[src/rtl/muldiv_pkg.sv]
// Shared encodings, FSM state type and WIDTH legality rule for the
// sequential multiply/divide unit.
package muldiv_pkg;

  localparam logic OP_MUL = 1'b0;
  localparam logic OP_DIV = 1'b1;

  localparam int WIDTH_MIN = 8;
  localparam int WIDTH_MAX = 64;

  typedef enum logic [1:0] {
    IDLE  = 2'd0,
    RUN   = 2'd1,
    FIXUP = 2'd2,
    DONE  = 2'd3
  } state_t;

  function automatic bit width_legal(input int w);
    return (w >= WIDTH_MIN) && (w <= WIDTH_MAX) && ((w % 2) == 0);
  endfunction

endpackage

[src/rtl/muldiv_if.sv]
// Request/result bundle between a requester (master) and muldiv_unit (slave).
interface muldiv_if #(
  parameter int WIDTH = 32
);
  logic             start;
  logic             op;
  logic             is_signed;
  logic [WIDTH-1:0] a;
  logic [WIDTH-1:0] b;
  logic [WIDTH-1:0] hi;
  logic [WIDTH-1:0] lo;
  logic             busy;
  logic             ready;
  logic             div_zero;

  modport master (
    output start, op, is_signed, a, b,
    input  hi, lo, busy, ready, div_zero
  );

  modport slave (
    input  start, op, is_signed, a, b,
    output hi, lo, busy, ready, div_zero
  );
endinterface

[src/rtl/muldiv_sign_fix.sv]
// Combinational sign handling: operand magnitude extraction on entry and
// two's-complement correction of the raw unsigned result on exit.
module muldiv_sign_fix
  import muldiv_pkg::*;
#(
  parameter int WIDTH = 32
) (
  input  logic [WIDTH-1:0]   i_a,
  input  logic [WIDTH-1:0]   i_b,
  input  logic               i_signed,
  output logic [WIDTH-1:0]   o_mag_a,
  output logic [WIDTH-1:0]   o_mag_b,
  output logic               o_neg_a,
  output logic               o_neg_b,
  input  logic               i_op,
  input  logic               i_neg_q,
  input  logic               i_neg_r,
  input  logic [2*WIDTH-1:0] i_res,
  output logic [WIDTH-1:0]   o_hi,
  output logic [WIDTH-1:0]   o_lo
);

  assign o_neg_a = i_signed & i_a[WIDTH-1];
  assign o_neg_b = i_signed & i_b[WIDTH-1];
  assign o_mag_a = o_neg_a ? -i_a : i_a;
  assign o_mag_b = o_neg_b ? -i_b : i_b;

  // The most-negative magnitude is representable unsigned, so MIN/-1 wraps back to MIN.
  always_comb begin
    o_hi = i_res[2*WIDTH-1:WIDTH];
    o_lo = i_res[WIDTH-1:0];
    if (i_op == OP_MUL) begin
      if (i_neg_q) {o_hi, o_lo} = -i_res;
    end else begin
      if (i_neg_q) o_lo = -i_res[WIDTH-1:0];
      if (i_neg_r) o_hi = -i_res[2*WIDTH-1:WIDTH];
    end
  end

endmodule

[src/rtl/muldiv_unit.sv]
// Sequential WIDTH x WIDTH multiply / restoring divide, one bit per cycle,
// sharing a single 2*WIDTH+1 accumulator between both operations.
//
// state | meaning
// IDLE  | waiting for start; latches operand magnitudes and signs
// RUN   | one shift-add or shift-subtract step per cycle, WIDTH cycles
// FIXUP | sign correction, result registered into hi/lo
// DONE  | ready (and div_zero) asserted for one cycle
module muldiv_unit
  import muldiv_pkg::*;
#(
  parameter int WIDTH = 32
) (
  input logic    clk,
  input logic    reset,
  muldiv_if.slave bus
);

  localparam int  CNT_W    = $clog2(WIDTH + 1);
  localparam int  AW       = 2*WIDTH + 1;
  localparam bit  WIDTH_OK = width_legal(WIDTH);

  generate
    if (!WIDTH_OK) begin : g_width_check
      $error("muldiv_unit: WIDTH must be even and within 8..64");
    end
  endgenerate

  state_t             r_state, w_next;
  logic [AW-1:0]      r_acc;
  logic [WIDTH-1:0]   r_dvs;
  logic [CNT_W-1:0]   r_cnt;
  logic               r_op, r_neg_q, r_neg_r, r_dz;
  logic [WIDTH-1:0]   r_hi, r_lo;

  logic [WIDTH-1:0]   w_mag_a, w_mag_b, w_fix_hi, w_fix_lo;
  logic               w_neg_a, w_neg_b, w_div0;
  logic [WIDTH:0]     w_mul_sum, w_div_rem, w_div_diff;
  logic               w_div_ge;
  logic [AW-1:0]      w_mul_acc, w_div_acc;

  muldiv_sign_fix #(.WIDTH(WIDTH)) u_sign_fix (
    .i_a      (bus.a),
    .i_b      (bus.b),
    .i_signed (bus.is_signed),
    .o_mag_a  (w_mag_a),
    .o_mag_b  (w_mag_b),
    .o_neg_a  (w_neg_a),
    .o_neg_b  (w_neg_b),
    .i_op     (r_op),
    .i_neg_q  (r_neg_q),
    .i_neg_r  (r_neg_r),
    .i_res    (r_acc[2*WIDTH-1:0]),
    .o_hi     (w_fix_hi),
    .o_lo     (w_fix_lo)
  );

  assign w_div0 = (bus.op == OP_DIV) && (bus.b == '0);

  // Multiply: multiplier sits in the low half and shifts out LSB first.
  assign w_mul_sum = r_acc[0] ? (r_acc[AW-1:WIDTH] + {1'b0, r_dvs}) : r_acc[AW-1:WIDTH];
  assign w_mul_acc = {1'b0, w_mul_sum, r_acc[WIDTH-1:1]};

  // Divide: remainder in the upper half, quotient bits enter at the LSB.
  assign w_div_rem  = r_acc[AW-2:WIDTH-1];
  assign w_div_ge   = (w_div_rem >= {1'b0, r_dvs});
  assign w_div_diff = w_div_rem - {1'b0, r_dvs};
  assign w_div_acc  = {(w_div_ge ? w_div_diff : w_div_rem), r_acc[WIDTH-2:0], w_div_ge};

  always_ff @(posedge clk or negedge reset) begin
    if (!reset) r_state <= IDLE;
    else        r_state <= w_next;
  end

  always_comb begin
    w_next = r_state;
    case (r_state)
      IDLE:    if (bus.start) w_next = w_div0 ? DONE : RUN;
      RUN:     if (r_cnt == CNT_W'(1)) w_next = FIXUP;
      FIXUP:   w_next = DONE;
      DONE:    w_next = IDLE;
      default: w_next = IDLE;
    endcase
  end

  always_ff @(posedge clk or negedge reset) begin
    if (!reset) begin
      r_acc   <= '0;
      r_dvs   <= '0;
      r_cnt   <= '0;
      r_op    <= 1'b0;
      r_neg_q <= 1'b0;
      r_neg_r <= 1'b0;
      r_dz    <= 1'b0;
      r_hi    <= '0;
      r_lo    <= '0;
    end else begin
      case (r_state)
        IDLE: if (bus.start) begin
          r_op    <= bus.op;
          r_dz    <= w_div0;
          r_neg_q <= w_neg_a ^ w_neg_b;
          r_neg_r <= w_neg_a;
          r_dvs   <= w_mag_b;
          r_acc   <= {{(WIDTH+1){1'b0}}, w_mag_a};
          r_cnt   <= CNT_W'(WIDTH);
        end
        RUN: begin
          r_acc <= (r_op == OP_DIV) ? w_div_acc : w_mul_acc;
          r_cnt <= r_cnt - CNT_W'(1);
        end
        FIXUP: begin
          r_hi <= w_fix_hi;
          r_lo <= w_fix_lo;
        end
        default: ;
      endcase
    end
  end

  assign bus.hi       = r_hi;
  assign bus.lo       = r_lo;
  assign bus.busy     = (r_state != IDLE);
  assign bus.ready    = (r_state == DONE);
  assign bus.div_zero = (r_state == DONE) && r_dz;

endmodule

[src/flat_wrapper.sv]
// flat-port wrapper written by rule: the top's interface ports become plain ports
module muldiv_unit_flat import muldiv_pkg::*;
#(
  parameter int WIDTH = 32
)
  (clk, reset, bus_start, bus_op, bus_is_signed, bus_a, bus_b, bus_hi, bus_lo, bus_busy, bus_ready, bus_div_zero);
  muldiv_if #(.WIDTH(WIDTH)) bus_i ();
  input logic clk;
  input logic reset;
  input wire logic [$bits(bus_i.start)-1:0] bus_start;
  input wire logic [$bits(bus_i.op)-1:0] bus_op;
  input wire logic [$bits(bus_i.is_signed)-1:0] bus_is_signed;
  input wire logic [$bits(bus_i.a)-1:0] bus_a;
  input wire logic [$bits(bus_i.b)-1:0] bus_b;
  output wire logic [$bits(bus_i.hi)-1:0] bus_hi;
  output wire logic [$bits(bus_i.lo)-1:0] bus_lo;
  output wire logic [$bits(bus_i.busy)-1:0] bus_busy;
  output wire logic [$bits(bus_i.ready)-1:0] bus_ready;
  output wire logic [$bits(bus_i.div_zero)-1:0] bus_div_zero;
  assign bus_i.start = bus_start;
  assign bus_i.op = bus_op;
  assign bus_i.is_signed = bus_is_signed;
  assign bus_i.a = bus_a;
  assign bus_i.b = bus_b;
  assign bus_hi = bus_i.hi;
  assign bus_lo = bus_i.lo;
  assign bus_busy = bus_i.busy;
  assign bus_ready = bus_i.ready;
  assign bus_div_zero = bus_i.div_zero;
  muldiv_unit #(.WIDTH(WIDTH)) u_core (.clk(clk), .reset(reset), .bus(bus_i));
endmodule
[config.mk]
export PLATFORM = ihp-sg13g2
export DESIGN_NAME = muldiv_unit_flat
export DESIGN_NICKNAME = d
export VERILOG_FILES = /design/src/rtl/muldiv_pkg.sv /design/src/rtl/muldiv_if.sv /design/src/rtl/muldiv_sign_fix.sv /design/src/rtl/muldiv_unit.sv /design/src/flat_wrapper.sv
export SDC_FILE = /design/constraint.sdc
export NUM_CORES = 1
export LEC_CHECK = 0
export BUFFER_PORTS_ARGS = -buffer_cell sg13g2_buf_2
export CAP_MARGIN = 20
export CORE_UTILIZATION = 55
export DETAILED_ROUTE_END_ITERATION = 10
export GPL_TIMING_DRIVEN = 1
export PLACE_DENSITY = 0.79
export SYNTH_ARGS = -nofsm -noshare
export SYNTH_HDL_FRONTEND = slang
export SYNTH_SLANG_ARGS = --single-unit
export TNS_END_PERCENT = 100
[constraint.sdc]
create_clock -name clk -period 2.4 [get_ports clk]
set_input_delay 0.36 -clock clk [delete_from_list [all_inputs] [get_ports clk]]
set_output_delay 0.36 -clock clk [all_outputs]
set_load 0.01 [all_outputs]
[ihp-sg13g2_excerpts/config.mk]
# Some lines of ihp-sg13g2/config.mk
# A value set with ?= is a default, which the design's own settings replace.
export DONT_USE_CELLS += \
sg13g2_lgcp_1 \
sg13g2_sighold \
sg13g2_slgcp_1 \
sg13g2_dfrbp_2
export CORE_MARGIN ?= 17.5
export PLACE_DENSITY ?= 0.65
export MIN_ROUTING_LAYER    ?= Metal2
export MAX_ROUTING_LAYER    ?= Metal5
[ihp-sg13g2_excerpts/tech.lef]
# Some lines of ihp-sg13g2/lef/sg13g2_tech.lef
LAYER Metal1
  TYPE ROUTING ;
  DIRECTION HORIZONTAL ;
  PITCH 0.42 ;
  WIDTH 0.16 ;
END Metal1
LAYER Metal2
  TYPE ROUTING ;
  DIRECTION VERTICAL ;
  PITCH 0.48 ;
  WIDTH 0.20 ;
END Metal2
LAYER Metal3
  TYPE ROUTING ;
  DIRECTION HORIZONTAL ;
  PITCH 0.42 ;
  WIDTH 0.20 ;
END Metal3
LAYER Metal4
  TYPE ROUTING ;
  DIRECTION VERTICAL ;
  PITCH 0.48 ;
  WIDTH 0.20 ;
END Metal4
LAYER Metal5
  TYPE ROUTING ;
  DIRECTION HORIZONTAL ;
  PITCH 0.42 ;
  WIDTH 0.20 ;
END Metal5
# Some lines of ihp-sg13g2/lef/sg13g2_stdcell.lef
SITE CoreSite
  CLASS CORE ;
  SIZE 0.48 BY 3.78 ;
END CoreSite
[ihp-sg13g2_excerpts/setRC.tcl]
# Some lines of ihp-sg13g2/setRC.tcl
# kohm/um and pF/um, for estimates until the routed wires are extracted.
set_layer_rc -layer Metal2 -resistance 2.53519E-03 -capacitance 1.69121E-04
set_layer_rc -layer Metal3 -resistance 1.54329E-03 -capacitance 1.82832E-04
set_layer_rc -layer Metal4 -resistance 6.31424E-04 -capacitance 1.66454E-04
set_layer_rc -layer Metal5 -resistance 6.84051E-04 -capacitance 8.57431E-05
set_wire_rc -signal -resistance 2.07259E-03 -capacitance 1.73072E-04
set_wire_rc -clock -resistance 2.48603E-03 -capacitance 1.44812E-04
[ihp-sg13g2_excerpts/cells.lib]
/* An excerpt, not the whole library; the values are those that the flow read. It holds, for a
   selection of cell families, the type with the most instances after synthesis of the first run. It
   also covers part of the worst setup path after layout of the first run. Some of that path's arcs
   have their delay table, in full. The other tables are samples, cut to their first index points.
   Other cells, attributes and tables are omitted. */
/* ihp-sg13g2/lib/sg13g2_stdcell_typ_1p20V_25C.lib */
library (sg13g2_stdcell_typ_1p20V_25C) {
  delay_model : table_lookup;
  capacitive_load_unit (1,pf);
  leakage_power_unit : "1pW";
  time_unit : "1ns";
  voltage_unit : "1V";
  input_threshold_pct_fall : 50;
  input_threshold_pct_rise : 50;
  nom_temperature : 25;
  nom_voltage : 1.2;
  output_threshold_pct_fall : 50;
  output_threshold_pct_rise : 50;
  slew_lower_threshold_pct_fall : 20;
  slew_lower_threshold_pct_rise : 20;
  slew_upper_threshold_pct_fall : 80;
  slew_upper_threshold_pct_rise : 80;
  operating_conditions (sg13g2_stdcell_typ_1p20V_25C) {
    process : 1;
    temperature : 25;
    voltage : 1.2;
  }
  lu_table_template (TIMING_DELAY_7x7ds1) {
    variable_1 : input_net_transition;
    variable_2 : total_output_net_capacitance;
  }
  power_lut_template (passive_POWER_7x1ds1) {
    variable_1 : input_transition_time;
  }
  cell (sg13g2_buf_1) {
    area : 7.2576;
    cell_leakage_power : 110.317;
    pin (X) {
      direction : "output";
      function : "A";
    }
    pin (A) {
      direction : "input";
      capacitance : 0.00226339;
    }
  }
  cell (sg13g2_dfrbpq_1) {
    area : 48.9888;
    cell_leakage_power : 510.516;
    pin (Q) {
      direction : "output";
      function : "IQ";
      timing () {
        related_pin : "CLK";
        timing_sense : non_unate;
        timing_type : rising_edge;
        cell_fall (TIMING_DELAY_7x7ds1) {
          index_1 ("0.0186, 0.0966, 0.174, 0.3294, 0.6408, 1.263, 2.5074");
          index_2 ("0.001, 0.0234, 0.039, 0.0648, 0.108, 0.18, 0.3");
          values ( \
            "0.154285, 0.209118, 0.243731, 0.300859, 0.396453, 0.555453, 0.820278", \
            "0.191894, 0.246853, 0.281603, 0.338701, 0.434144, 0.593605, 0.857955", \
            "0.217177, 0.272107, 0.306819, 0.363899, 0.459339, 0.618299, 0.883161", \
            "0.253708, 0.308658, 0.343414, 0.400468, 0.495945, 0.654813, 0.919667", \
            "0.304544, 0.359502, 0.394272, 0.451322, 0.546755, 0.705678, 0.97054", \
            "0.373717, 0.428682, 0.463415, 0.520528, 0.615938, 0.774976, 1.03977", \
            "0.460282, 0.51517, 0.549932, 0.607023, 0.702482, 0.861511, 1.12629" \
          );
        }
      }
    }
    pin (CLK) {
      direction : "input";
      capacitance : 0.00276968;
      internal_power () {
        rise_power (passive_POWER_7x1ds1) {
          index_1 ("0.0186, 0.0966, 0.174");
          values ( \
            "0.0110468, 0.0106605, 0.0106869" \
          );
        }
      }
    }
    pin (D) {
      direction : "input";
      capacitance : 0.00141962;
    }
    pin (RESET_B) {
      direction : "input";
      capacitance : 0.00508666;
    }
    ff (IQ,IQN) {
      clear : "RESET_B'";
      clocked_on : "CLK";
      next_state : "D";
    }
  }
  cell (sg13g2_nand2_1) {
    area : 7.2576;
    cell_leakage_power : 81.2456;
    pin (Y) {
      direction : "output";
      function : "!(A*B)";
    }
    pin (A) {
      direction : "input";
      capacitance : 0.00288593;
    }
    pin (B) {
      direction : "input";
      capacitance : 0.00297812;
    }
  }
  cell (sg13g2_o21ai_1) {
    area : 9.072;
    cell_leakage_power : 126.64;
    pin (Y) {
      direction : "output";
      function : "!((A1+A2)*B1)";
      timing () {
        related_pin : "A2";
        timing_sense : negative_unate;
        timing_type : combinational;
        cell_fall (TIMING_DELAY_7x7ds1) {
          index_1 ("0.0186, 0.0966, 0.174, 0.3294, 0.6408, 1.263, 2.5074");
          index_2 ("0.001, 0.0234, 0.039, 0.0648, 0.108, 0.18, 0.3");
          values ( \
            "0.0393224, 0.133673, 0.19786, 0.304057, 0.481726, 0.777599, 1.27088", \
            "0.0625656, 0.168741, 0.233757, 0.340186, 0.518086, 0.81456, 1.30742", \
            "0.0752713, 0.197652, 0.26575, 0.373535, 0.551716, 0.848064, 1.34173", \
            "0.0903018, 0.244209, 0.320506, 0.435625, 0.617644, 0.914489, 1.40805", \
            "0.105905, 0.314431, 0.408094, 0.540585, 0.739224, 1.04678, 1.54334", \
            "0.119384, 0.412472, 0.536391, 0.703169, 0.938571, 1.28172, 1.80436", \
            "0.127418, 0.532428, 0.707497, 0.935265, 1.23622, 1.65535, 2.25106" \
          );
        }
      }
    }
    pin (A1) {
      direction : "input";
      capacitance : 0.00337155;
    }
    pin (A2) {
      direction : "input";
      capacitance : 0.0033406;
    }
    pin (B1) {
      direction : "input";
      capacitance : 0.00320963;
    }
  }
  cell (sg13g2_xnor2_1) {
    area : 14.5152;
    cell_leakage_power : 194.767;
    pin (Y) {
      direction : "output";
      function : "!(A^B)";
    }
    pin (A) {
      direction : "input";
      capacitance : 0.00562179;
    }
    pin (B) {
      direction : "input";
      capacitance : 0.00508831;
    }
  }
}
Word level (Yosys, flattened, before mapping)
Index checks and enable logic that the tools add are counted.
{ "totals": {"reg_bits": 173, "latch_bits": 0, "ram_bits": 0, "romBits": 0, "inputBits": 69, "out_inout_bits": 67, "wordCells": 56, "n_memories": 0} }
{ "op_classes": {"addsub": 8, "n_mul": 0, "n_div": 0, "magnitude_cmp": 1, "eq_ne": 6, "shifts": 0, "n_mux": 19, "n_bitwise": 3, "n_reduce_logical": 9} }
{ "op_table": {"columns": ["cell", "count"], "rows": [
  ["$mux W32", 8],
  ["$mux W65", 2],
  ["$pmux W65 S2", 1],
  ["$neg A32 Y32", 4],
  ["$mux W33", 2],
  ["$neg A64 Y64", 1],
  ["$add A33 B32 Y33", 1],
  ["$ge A33 B32 Y1", 1],
  ["$sub A33 B32 Y33", 1],
  ["$logic_not A32 Y1", 1],
  ["$pmux W6 S2", 1],
  ["$pmux W2 S4", 1],
  ["$eq A6 B1 Y1 const B", 1],
  ["$mux W2", 3],
  ["$mux W6", 1],
  ["$reduce_and A2 Y1", 3],
  ["$sub A6 B1 Y6 const B", 1],
  ["$eq A2 B2 Y1 const B", 2],
  ["$reduce_bool A2 Y1", 2],
  ["$and A1 B1 Y1", 2],
  ["$eq A2 B1 Y1 const B", 1],
  ["$logic_and A1 B1 Y1", 2],
  ["$logic_not A2 Y1", 1],
  ["$ne A2 B1 Y1 const B", 1],
  ["2 further kinds", 2]
]} }

Logic depth before layout (Yosys ltp)
Gate-level depths: netlist of the first run.
{ "logic_depth": {"depth_word": 5, "ltp_mapped": 17, "ltp_nobuf": 11} }

Hierarchy
A second synthesis of the first run with hierarchy kept.
{ "unflattened": {"hier_cells": 1863, "hier_area_um2": 26323.6} }
{ "by_module_without_submodules": {"columns": ["mod", "instances", "cells_per_inst", "area_per_inst_um2", "seq_area_each_um2"], "rows": [
  ["muldiv_unit", 1, 1437, 21829.4, 8475.1],
  ["muldiv_sign_fix", 1, 426, 4494.2, 0.0]
]} }

Worst setup path after synthesis of the first run
Ideal clock, no wire load.
{ "synth_path": {"kind": "input-to-reg", "startpoint": "in bus_b[1]", "endpoint": "reg u_core.r_state[1]", "setup_time_ns": 0.127, "arrival_time_ns": 2.100, "required_ns": 2.273, "slack_ns": 0.173, "path_stages": 15, "n_path_buf": 4, "cell_sequence": "buf_4 > nor4_2 > and4_1 > buf_2 > nand4_1 > nor4_2 > nand3b_1 > buf_4 > nor4_2 > nand2b_2 > buf_4 > nor4_2 > nand3b_1 > or2_1 > a22oi_1"} }
{ "synth_between": {"elab_chain_len": 5} }
{ "synth_lines": {"columns": ["item", "line", "rtl"], "rows": [
  ["start, declared", "flat_wrapper.sv:14", "input wire logic [$bits(bus_i.b)-1:0] bus_b;"],
  ["$logic_not A32 Y1", "muldiv_unit.sv:58", "assign w_div0 = (bus.op == OP_DIV) && (bus.b == '0);"],
  ["$logic_and A1 B1 Y1", "muldiv_unit.sv:58", null],
  ["$mux W2 (2 in a row)", "muldiv_unit.sv:78", "IDLE: if (bus.start) w_next = w_div0 ? DONE : RUN;"],
  ["$pmux W2 S4", "muldiv_unit.sv:77", "case (r_state)"],
  ["end signal, assigned", "muldiv_unit.sv:72", "else r_state <= w_next;"],
  ["end, declared", "muldiv_unit.sv:29", "state_t r_state, w_next;"]
]} }
Every way passes these cells. The select of a mux whose other input is x is not followed.
A chain may end at the register's enable or synchronous reset.

Worst setup path after layout of the first run
{ "layout_path": {"startpoint": "reg u_core.r_acc[32]", "endpoint": "reg u_core.r_acc[63]"} }
{ "layout_between": {"elab_chain_len": 4, "elab_cells_between_ends": 7, "cone_classes": "add/sub (2); order compare (1); mux (4)"} }
{ "layout_lines": {"columns": ["item", "line", "rtl"], "rows": [
  ["start, declared", "muldiv_unit.sv:30", "logic [AW-1:0] r_acc;"],
  ["start signal, assigned", "muldiv_unit.sv:105", "r_acc <= {{(WIDTH+1){1'b0}}, w_mag_a};"],
  ["start signal, assigned", "muldiv_unit.sv:109", "r_acc <= (r_op == OP_DIV) ? w_div_acc : w_mul_acc;"],
  ["$add A33 B32 Y33 (tied with other cells)", "muldiv_unit.sv:61", "assign w_mul_sum = r_acc[0] ? (r_acc[AW-1:WIDTH] + {1'b0, r_dvs}) : r_acc[AW-1:WIDTH];"],
  ["$mux W33 (on tied branches)", "muldiv_unit.sv:61, muldiv_unit.sv:68", null],
  ["$mux W65 *", "muldiv_unit.sv:109", null],
  ["$pmux W65 S2 *", "muldiv_unit.sv:98", "case (r_state)"]
]} }
Every way passes the cells marked *; elsewhere a longest branch is shown, timed or not.

Use of the excerpt's cells after synthesis of the first run
{ "synth_cells_by_type": {"columns": ["cell", "count", "total_area_um2"], "rows": [
  ["nand2_1", 317, 2300.7],
  ["o21ai_1", 304, 2757.9],
  ["buf_1", 197, 1429.7],
  ["dfrbpq_1", 173, 8475.1],
  ["xnor2_1", 155, 2249.9],
  ["types not in the excerpt (29)", 947, 9555.1],
  ["all cells", 2093, 26768.3]
]} }

Cell delays on the worst setup path of the routed design of the first run
With extracted wires. A load is pins plus wire; the timer also models wire resistance, so a delay can differ from the table's value at that load.
{ "layout_launch": {"kind": "reg-to-reg", "launch_clk_at_ns": 0.3804} }
{ "layout_arcs": {"columns": ["cell", "pins", "edge_in_out", "input_wire_delay_ns", "input_transition_ns", "output_load_pF", "cell_delay_ns"], "rows": [
  ["dfrbpq_1", "CLK to Q", "rise to fall", 0.0000, 0.0265, 0.0345, 0.2374],
  ["a22oi_1", "B1 to Y", "fall to rise", 0.0006, 0.1111, 0.0230, 0.2286],
  ["o21ai_1", "A2 to Y", "rise to fall", 0.0004, 0.2247, 0.0144, 0.1596],
  ["nand3_1", "B to Y", "fall to rise", 0.0002, 0.1187, 0.0175, 0.1238],
  ["nand4_1", "D to Y", "rise to fall", 0.0004, 0.1007, 0.0162, 0.2324],
  ["a21o_2", "A1 to X", "fall to fall", 0.0003, 0.2089, 0.0296, 0.2266],
  ["a21oi_2", "A2 to Y", "fall to rise", 0.0010, 0.0721, 0.0389, 0.1841],
  ["a221oi_1", "A2 to Y", "rise to fall", 0.0011, 0.1828, 0.0084, 0.1523],
  ["nor4_2", "B to Y", "fall to rise", 0.0001, 0.1098, 0.0271, 0.2923],
  ["o21ai_1", "A1 to Y", "rise to fall", 0.0007, 0.2790, 0.0091, 0.1533],
  ["mux2_1", "S to X", "fall to rise", 0.0001, 0.0991, 0.0058, 0.1644],
  ["nand4_1", "A to Y", "rise to fall", 0.0001, 0.0412, 0.0026, 0.0773]
]} }
{ "layout_capture": {"arrival_time_ns": 2.6174, "required_ns": 2.6542, "slack_ns": 0.0369} }

==> results of run 1 <==
==> path summary, 6_finish.rpt <==
| kind | startpoint | to | slack [ps] | cells after the start |
|---|---|---|---|---|
| setup / recovery | u_core.r_acc[32]$_DFFE_PN0P_ | u_core.r_acc[63]$_DFFE_PN0P_ | 40 | 11 |
| hold reg to reg | u_core.bus.lo[3]$_DFFE_PN0P_ | u_core.bus.lo[3]$_DFFE_PN0P_ | 280 | 2 |
| setup reg to reg | u_core.r_acc[32]$_DFFE_PN0P_ | u_core.r_acc[63]$_DFFE_PN0P_ | 40 | 11 |
| hold / removal | bus_op | u_core.r_op$_DFFE_PN0P_ | 190 | 3 |
| min in group asynchronous | reset | u_core.bus.lo[1]$_DFFE_PN0P_ | 440 | 2 |
| max in group asynchronous | reset | u_core.r_acc[15]$_DFFE_PN0P_ | 1400 | 4 |
==> routing by layer <==
layer   up-vias  share of wire [%]  wire [um]
Metal1     7512                  -          -
Metal2     7021                 49      30450
Metal3      710                 44      27090
Metal4        7                7.3       4512
Metal5        -              0.082         51
==> cells by family (layout without fill, tap and decap cells) <==
kind of cell	count (synthesis)	in the layout	share of synthesized area, %
and+or+nand+nor	830	830	26.95
AOI/OAI and AO/OA	515	515	18.94
muxes	11	11	0.7456
DFF	173	173	31.66
xor gates and xnor gates	217	217	11.77
buffers and inverters	347	549	9.937
==> sequential cells by signal, indices dropped and copies added (netlist names) <==
register and count:
u_core.r_dz 1, u_core.r_state 2, u_core.r_cnt 6, u_core.bus.lo 32, u_core.bus.hi 32, u_core.r_acc 65
u_core.r_dvs 32, u_core.r_neg_r 1, u_core.r_op 1, u_core.r_neg_q 1
==> per-stage QoR <==
stage               TNS [ps]  power [mW]
finish                     0       19.55
global route          -632.4       20.73
CTS                        0       19.26
detailed placement    -172.3       16.20
global placement      -12.76       15.89
floorplan                  0       13.72
==> cell usage after synthesis (all sizes together), types with 19 or more instances <==
master / instances / share of area, %
xor2: 62 / 3.4
or2: 24 / 0.81
nor3: 59 / 2.1
o21ai: 304 / 10
a21oi: 104 / 3.5
nand2: 317 / 8.6
inv: 74 / 1.5
nand3: 65 / 2.2
nor4: 30 / 1.7
a21o: 32 / 1.5
xnor2: 155 / 8.4
or3: 19 / 0.90
nor2b: 28 / 0.95
buf: 273 / 8.4
nand4: 21 / 0.85
a22oi: 36 / 1.5
a221oi: 39 / 2.1
nand2b: 57 / 2.0
nor2: 135 / 3.7
and2: 32 / 1.1
dfrbpq: 173 / 32
==> worst reg2reg max path: stages, from the launching register on <==
cell	delay [ps]
dfrbpq_1	240
a22oi_1	230
o21ai_1	160
nand3_1	120
nand4_1	230
a21o_2	230
a21oi_2	190
a221oi_1	150
nor4_2	290
o21ai_1	150
mux2_1	160
nand4_1	80
==> power by group through the flow <==
stage          logic, mW  clock network (mW)  registers (mW)
2_1_floorplan       7.66                   0            6.06
3_3_place_gp        9.31                   0            6.58
3_5_place_dp        9.59                   0            6.61
4_1_cts             9.66                3.02            6.58
5_1_grt             10.8                3.16            6.72
6_report            9.93                3.02            6.60
==> area by class of cell <==
cell class / count / area [um^2] / share of cell area, %
clock inverter: 13 / 70.76 / 0.2403
clock buffer: 49 / 1504 / 5.107
timing repair buffer: 413 / 3306 / 11.22
multi-input combinational: 1573 / 15690 / 53.26
inverter: 74 / 402.8 / 1.368
sequential: 173 / 8484 / 28.81
==> timing repair <==
item                       in CTS  in global routing
gates resized for setup         0                 16
setup endpoints to repair       0                 40
setup buffers                   0                 19
==> flow_summary.yaml, run 1 <==
run_status:
  status: "finished, violations left"
  violations: "max-fanout violations"
place:
  placed_cells: 2214
  port_buffers: 135
  gp_congestion: 0.5008
  dp_slack_ps: -105.0
  dpl.hpwl_um: 49010
  dpl-instance-area_um2: 27660
synth:
  yosysSeqAreaShare_pct: 31.66
  syn_area_um2: 26770
  syn-num-nets: 2162
  yosysWarnings: 1
  ys_types: 34
  synth_top_flop_cell: "dfrbpq_1"
  syn_inst: 2093
  ys_seq_elements: 173
  syn_area_per_cell_um2: 12.79
timing:
  fin_crit_sh_pct: 98.46
  finalSetupViolCount: 0
  slew_violations: 0
  drv_fanout: 1
  fin_crit_ps: 2363
  max_clock_freq_mhz: 423.2
  setup_slack_ps: 36.88
  whs_ps: 194.5
  worstMarginPinSlew_ps: 515.0
  finClkSkew_ps: 24.41
  final_hold_viol_count: 0
  slew_headroom_pct: 79.46
  rsz0062_at_grt: "true"
drt:
  vias_per_cell: 6.645
  vias: 15250
  detail-route-antenna-nets: 0
  drt-pass1-iter-count: 5
  drtIter0Drc: 1181
  wl_per_cell_um: 27.06
  wirelength_um: 62100
  drc: 0
grt:
  grt_pass1_vias: 14340
  metal2_usage_pct: 29.88
  antenna_found_initial: 0
  grt_use_metal4_pct: 0.9454
  grt-ovfl-total: 0
  grt_pass1_wl_um: 95510
  grt_busiest_layer: "Metal2"
  track_usage_pct: 12.16
  grt_max_degree: 17
  use_metal3_pct: 18.98
worst_setup_path:
  arrival_ps: 2620
  cpLargestDelayFamily: "compound AO/OA/AOI/OAI gates"
  critical_path.cell_chain: "a22oi_1 > o21ai_1 > nand3_1 > nand4_1 > a21o_2 > a21oi_2 > a221oi_1 > nor4_2 > o21ai_1 > mux2_1 > nand4_1"
  cp-end-kind: "flop"
  crit_path_max_fanout: 7
  cp_num_buf_inv: 0
  crit_slowest_cell: "nor4_2"
  crit_type: "flop to flop"
  slowest_delay_ps: 290
  cp.required_ps: 2650
  critPathLaunchType: "flop"
hold_path:
  hp-class: "primary input to flop"
cells_and_area:
  diodes: 0
  area_growth_pct: 10.02
  n_fill_cell: 2563
  fin_util_pct: 62.05
  finalNonFillerCells: 2295
  nets: 2353
  drive_above_1_share_pct: 10.07
  stdcell_area_um2: 29450
  final_cell_mix: "nand2_1 (317), o21ai_1 (304), buf_1 (263), dfrbpq_1 (168), xnor2_1 (155)"
  final_common_cell: "nand2_1"
clocking:
  cts-htree-levels: 5
  root_buffer: "buf_8"
  clock_path_buffers: 3
  cts_buffers: 49
  holdBufCountCts: 0
  clk_pin_slew_ps: 30
  cts_tree: "done"
  clk_latency_ps: 390
  cts.sinks: 173
power_and_ir_drop:
  power_per_cell_area_nw_per_um2: 663.9
  leakage_nw: 1287
  netSwitchingPower_mw: 7.897
  swShare_pct: 40.38
  clkPwrFrac_pct: 15.4
  seq_power_share_pct: 33.8
  pwr-share-comb_pct: 50.8
  p_int_mw: 11.66
  peakVddDrop_mv: 19.07
floorplan:
  initial_utilization_pct: 56.39
  rows: 57
  die_h_um: 255.6
  dieArea_um2: 65340
  ios: 136
  fp.coreArea_um2: 47470
  taps: 0
  die_w_um: 255.6
flow_run:
  drv_cap: 0
No activity file was read; power rests on OpenSTA's default activity.
==> inputs of run 2 (changes only) <==
CORE_MARGIN = 20   (was not set)
==> run 2 against run 1 <==
  * The flow still finishes with violations (max-fanout violations)
  * Hold slack worse by 15 ps
  * Total power rose by 0.58%
  * Combinational power is essentially flat
  * Sequential share of layout area fell by 0.068 points
  * Non-clock buffer count increased by 9
  * Maximum frequency down 1.2%
  * Wire length rose by 1.9%
  * First-iteration DRC count down 9.2%
  * Utilization up 0.080 points
  * Clock skew fell by 17 ps
==> flow_summary.yaml, run 2 (synthesized netlist as in run 1, its figures left out) <==
clocking:
  root_buffer: "buf_8"
  clk_pin_slew_ps: 30
  cts_tree: "done"
  holdBufCountCts: 0
  cts-htree-levels: 5
  cts.sinks: 173
  cts_buffers: 49
  clk_latency_ps: 370
  clock_path_buffers: 3
power_and_ir_drop:
  clkPwrFrac_pct: 15.3
  peakVddDrop_mv: 25.84
  power_per_cell_area_nw_per_um2: 666.9
  seq_power_share_pct: 33.4
  leakage_nw: 1283
  netSwitchingPower_mw: 7.970
  pwr-share-comb_pct: 51.3
  swShare_pct: 40.52
  p_int_mw: 11.70
place:
  dpl-instance-area_um2: 27790
  dpl.hpwl_um: 50340
  port_buffers: 135
  gp_congestion: 0.5278
grt:
  grt_pass1_wl_um: 97890
  antenna_found_initial: 0
  track_usage_pct: 11.94
  grt-ovfl-total: 0
  grt_max_degree: 17
  grt_pass1_vias: 14630
cells_and_area:
  final_cell_mix: "nand2_1 (317), o21ai_1 (304), buf_1 (266), dfrbpq_1 (173), xnor2_1 (155)"
  stdcell_area_um2: 29490
  diodes: 0
  largest_register_ff_count: 65
  nets: 2362
  largest-register: "u_core.r_acc"
  drive_above_1_share_pct: 9.809
  final_common_cell: "nand2_1"
  area_growth_pct: 10.17
drt:
  drt-pass1-iter-count: 5
  detail-route-antenna-nets: 0
  drc: 0
  vias: 15430
  wirelength_um: 63290
  maxUsedRoutingLayer: "Metal5"
  wl_metal3_um: 28030
  wl_metal4_um: 5273
  wl_per_cell_um: 27.47
  metal2_length_um: 29920
  vias_per_cell: 6.697
  drtIter0Drc: 1072
floorplan:
  rows: 57
  die_h_um: 260.6
  initial_utilization_pct: 56.39
  taps: 0
  fp.coreArea_um2: 47470
  ios: 136
  die_w_um: 260.6
  dieArea_um2: 67920
run_status:
  status: "finished, violations left"
  violations: "max-fanout violations"
timing:
  final_hold_viol_count: 0
  drv_fanout: 1
  finalSetupViolCount: 0
  max_clock_freq_mhz: 418.1
  fin_crit_ps: 2392
  finClkSkew_ps: 6.957
  worstMarginPinSlew_ps: 492.2
  fin_crit_sh_pct: 99.65
  slew_headroom_pct: 80.37
  whs_ps: 179.9
  slew_violations: 0
worst_setup_path:
  cp-end-kind: "flop"
  crit_type: "flop to flop"
  crit_path_max_fanout: 8
  critical_path.cell_chain: "inv_1 > a21oi_1 > o21ai_1 > a21oi_1 > nand3_1 > a21oi_1 > buf_1 > nor3_2 > buf_2 > a221oi_1 > xnor2_1 > a21oi_1 > a21o_1"
  crit_path_frequent_cell: "a21oi_1"
  crit_slowest_cell: "dfrbpq_1"
  arrival_ps: 2650
  slowest_delay_ps: 290
  critPathLaunchType: "flop"
  cp.required_ps: 2650
flow_run:
  drv_cap: 0
hold_path:
  hp-class: "primary input to flop"
run 2: changes by cell type in the layout (fill, tap and decap cells not counted), sizes merged:
cell / change
buf: +9
run 2: repair_timing:
action                     in CTS  in global routing
gates resized for setup         0                  4
setup endpoints to repair       0                 23
setup buffers                   0                 15
run 2: final cells by class:
type / instances / area (um^2)
timing repair buffer: 422 / 3382
fill: 2563 / 17980
clock inverter: 13 / 70.76
multi-input combinational: 1573 / 15660
clock buffer: 49 / 1504
sequential: 173 / 8475
inverter: 74 / 402.8
run 2: worst paths after layout:
kind,depth (start not counted),startpoint,end,slack [ps]
min,3,bus_op,u_core.r_op$_DFFE_PN0P_,180
min reg2reg,2,u_core.bus.hi[19]$_DFFE_PN0P_,u_core.bus.hi[19]$_DFFE_PN0P_,280
max,13,u_core.r_acc[36]$_DFFE_PN0P_,u_core.r_acc[35]$_DFFE_PN0P_,8
min in group asynchronous,1,reset,u_core.r_acc[59]$_DFFE_PN0P_,260
max reg2reg,13,u_core.r_acc[36]$_DFFE_PN0P_,u_core.r_acc[35]$_DFFE_PN0P_,8
max in group asynchronous,4,reset,u_core.r_acc[26]$_DFFE_PN0P_,1310
run 2: routing by layer:
metal | vias up | global-route usage, %
Metal5 | - | 0
Metal4 | 13 | 1.083
Metal3 | 775 | 18.82
Metal2 | 7114 | 29.06
Metal1 | 7529 | -
run 2: power groups by stage:
stage | registers (mW) | clock network (mW) | logic, mW
2_1_floorplan | 6.06 | 0 | 7.66
3_3_place_gp | 6.53 | 0 | 9.43
3_5_place_dp | 6.57 | 0 | 9.75
4_1_cts | 6.55 | 3.00 | 9.83
5_1_grt | 6.68 | 3.13 | 11.0
6_report | 6.57 | 3.00 | 10.1
run 2: critical path: cells and delay by family (launching register included):
family                 cells  cell delay [ps]
AO/OA/AOI/OAI              7             1040
flip-flops                 1              290
XOR/XNOR                   1              170
AND/OR/NAND/NOR            2              250
buffers and inverters      3              510
run 2: through the flow:
stage	setup TNS (ps)	util, %	std cells	power, mW	setup WS, ps
floorplan	0	-	2093	13.72	172.9
global placement	-8.868	58.53	2227	15.96	-8.868
detailed placement	-52.40	58.53	2227	16.32	-35.16
CTS	0	61.85	2289	19.38	58.63
global route	-204.2	62.13	2304	20.85	-90.72
finish	0	62.13	2304	19.67	8.433
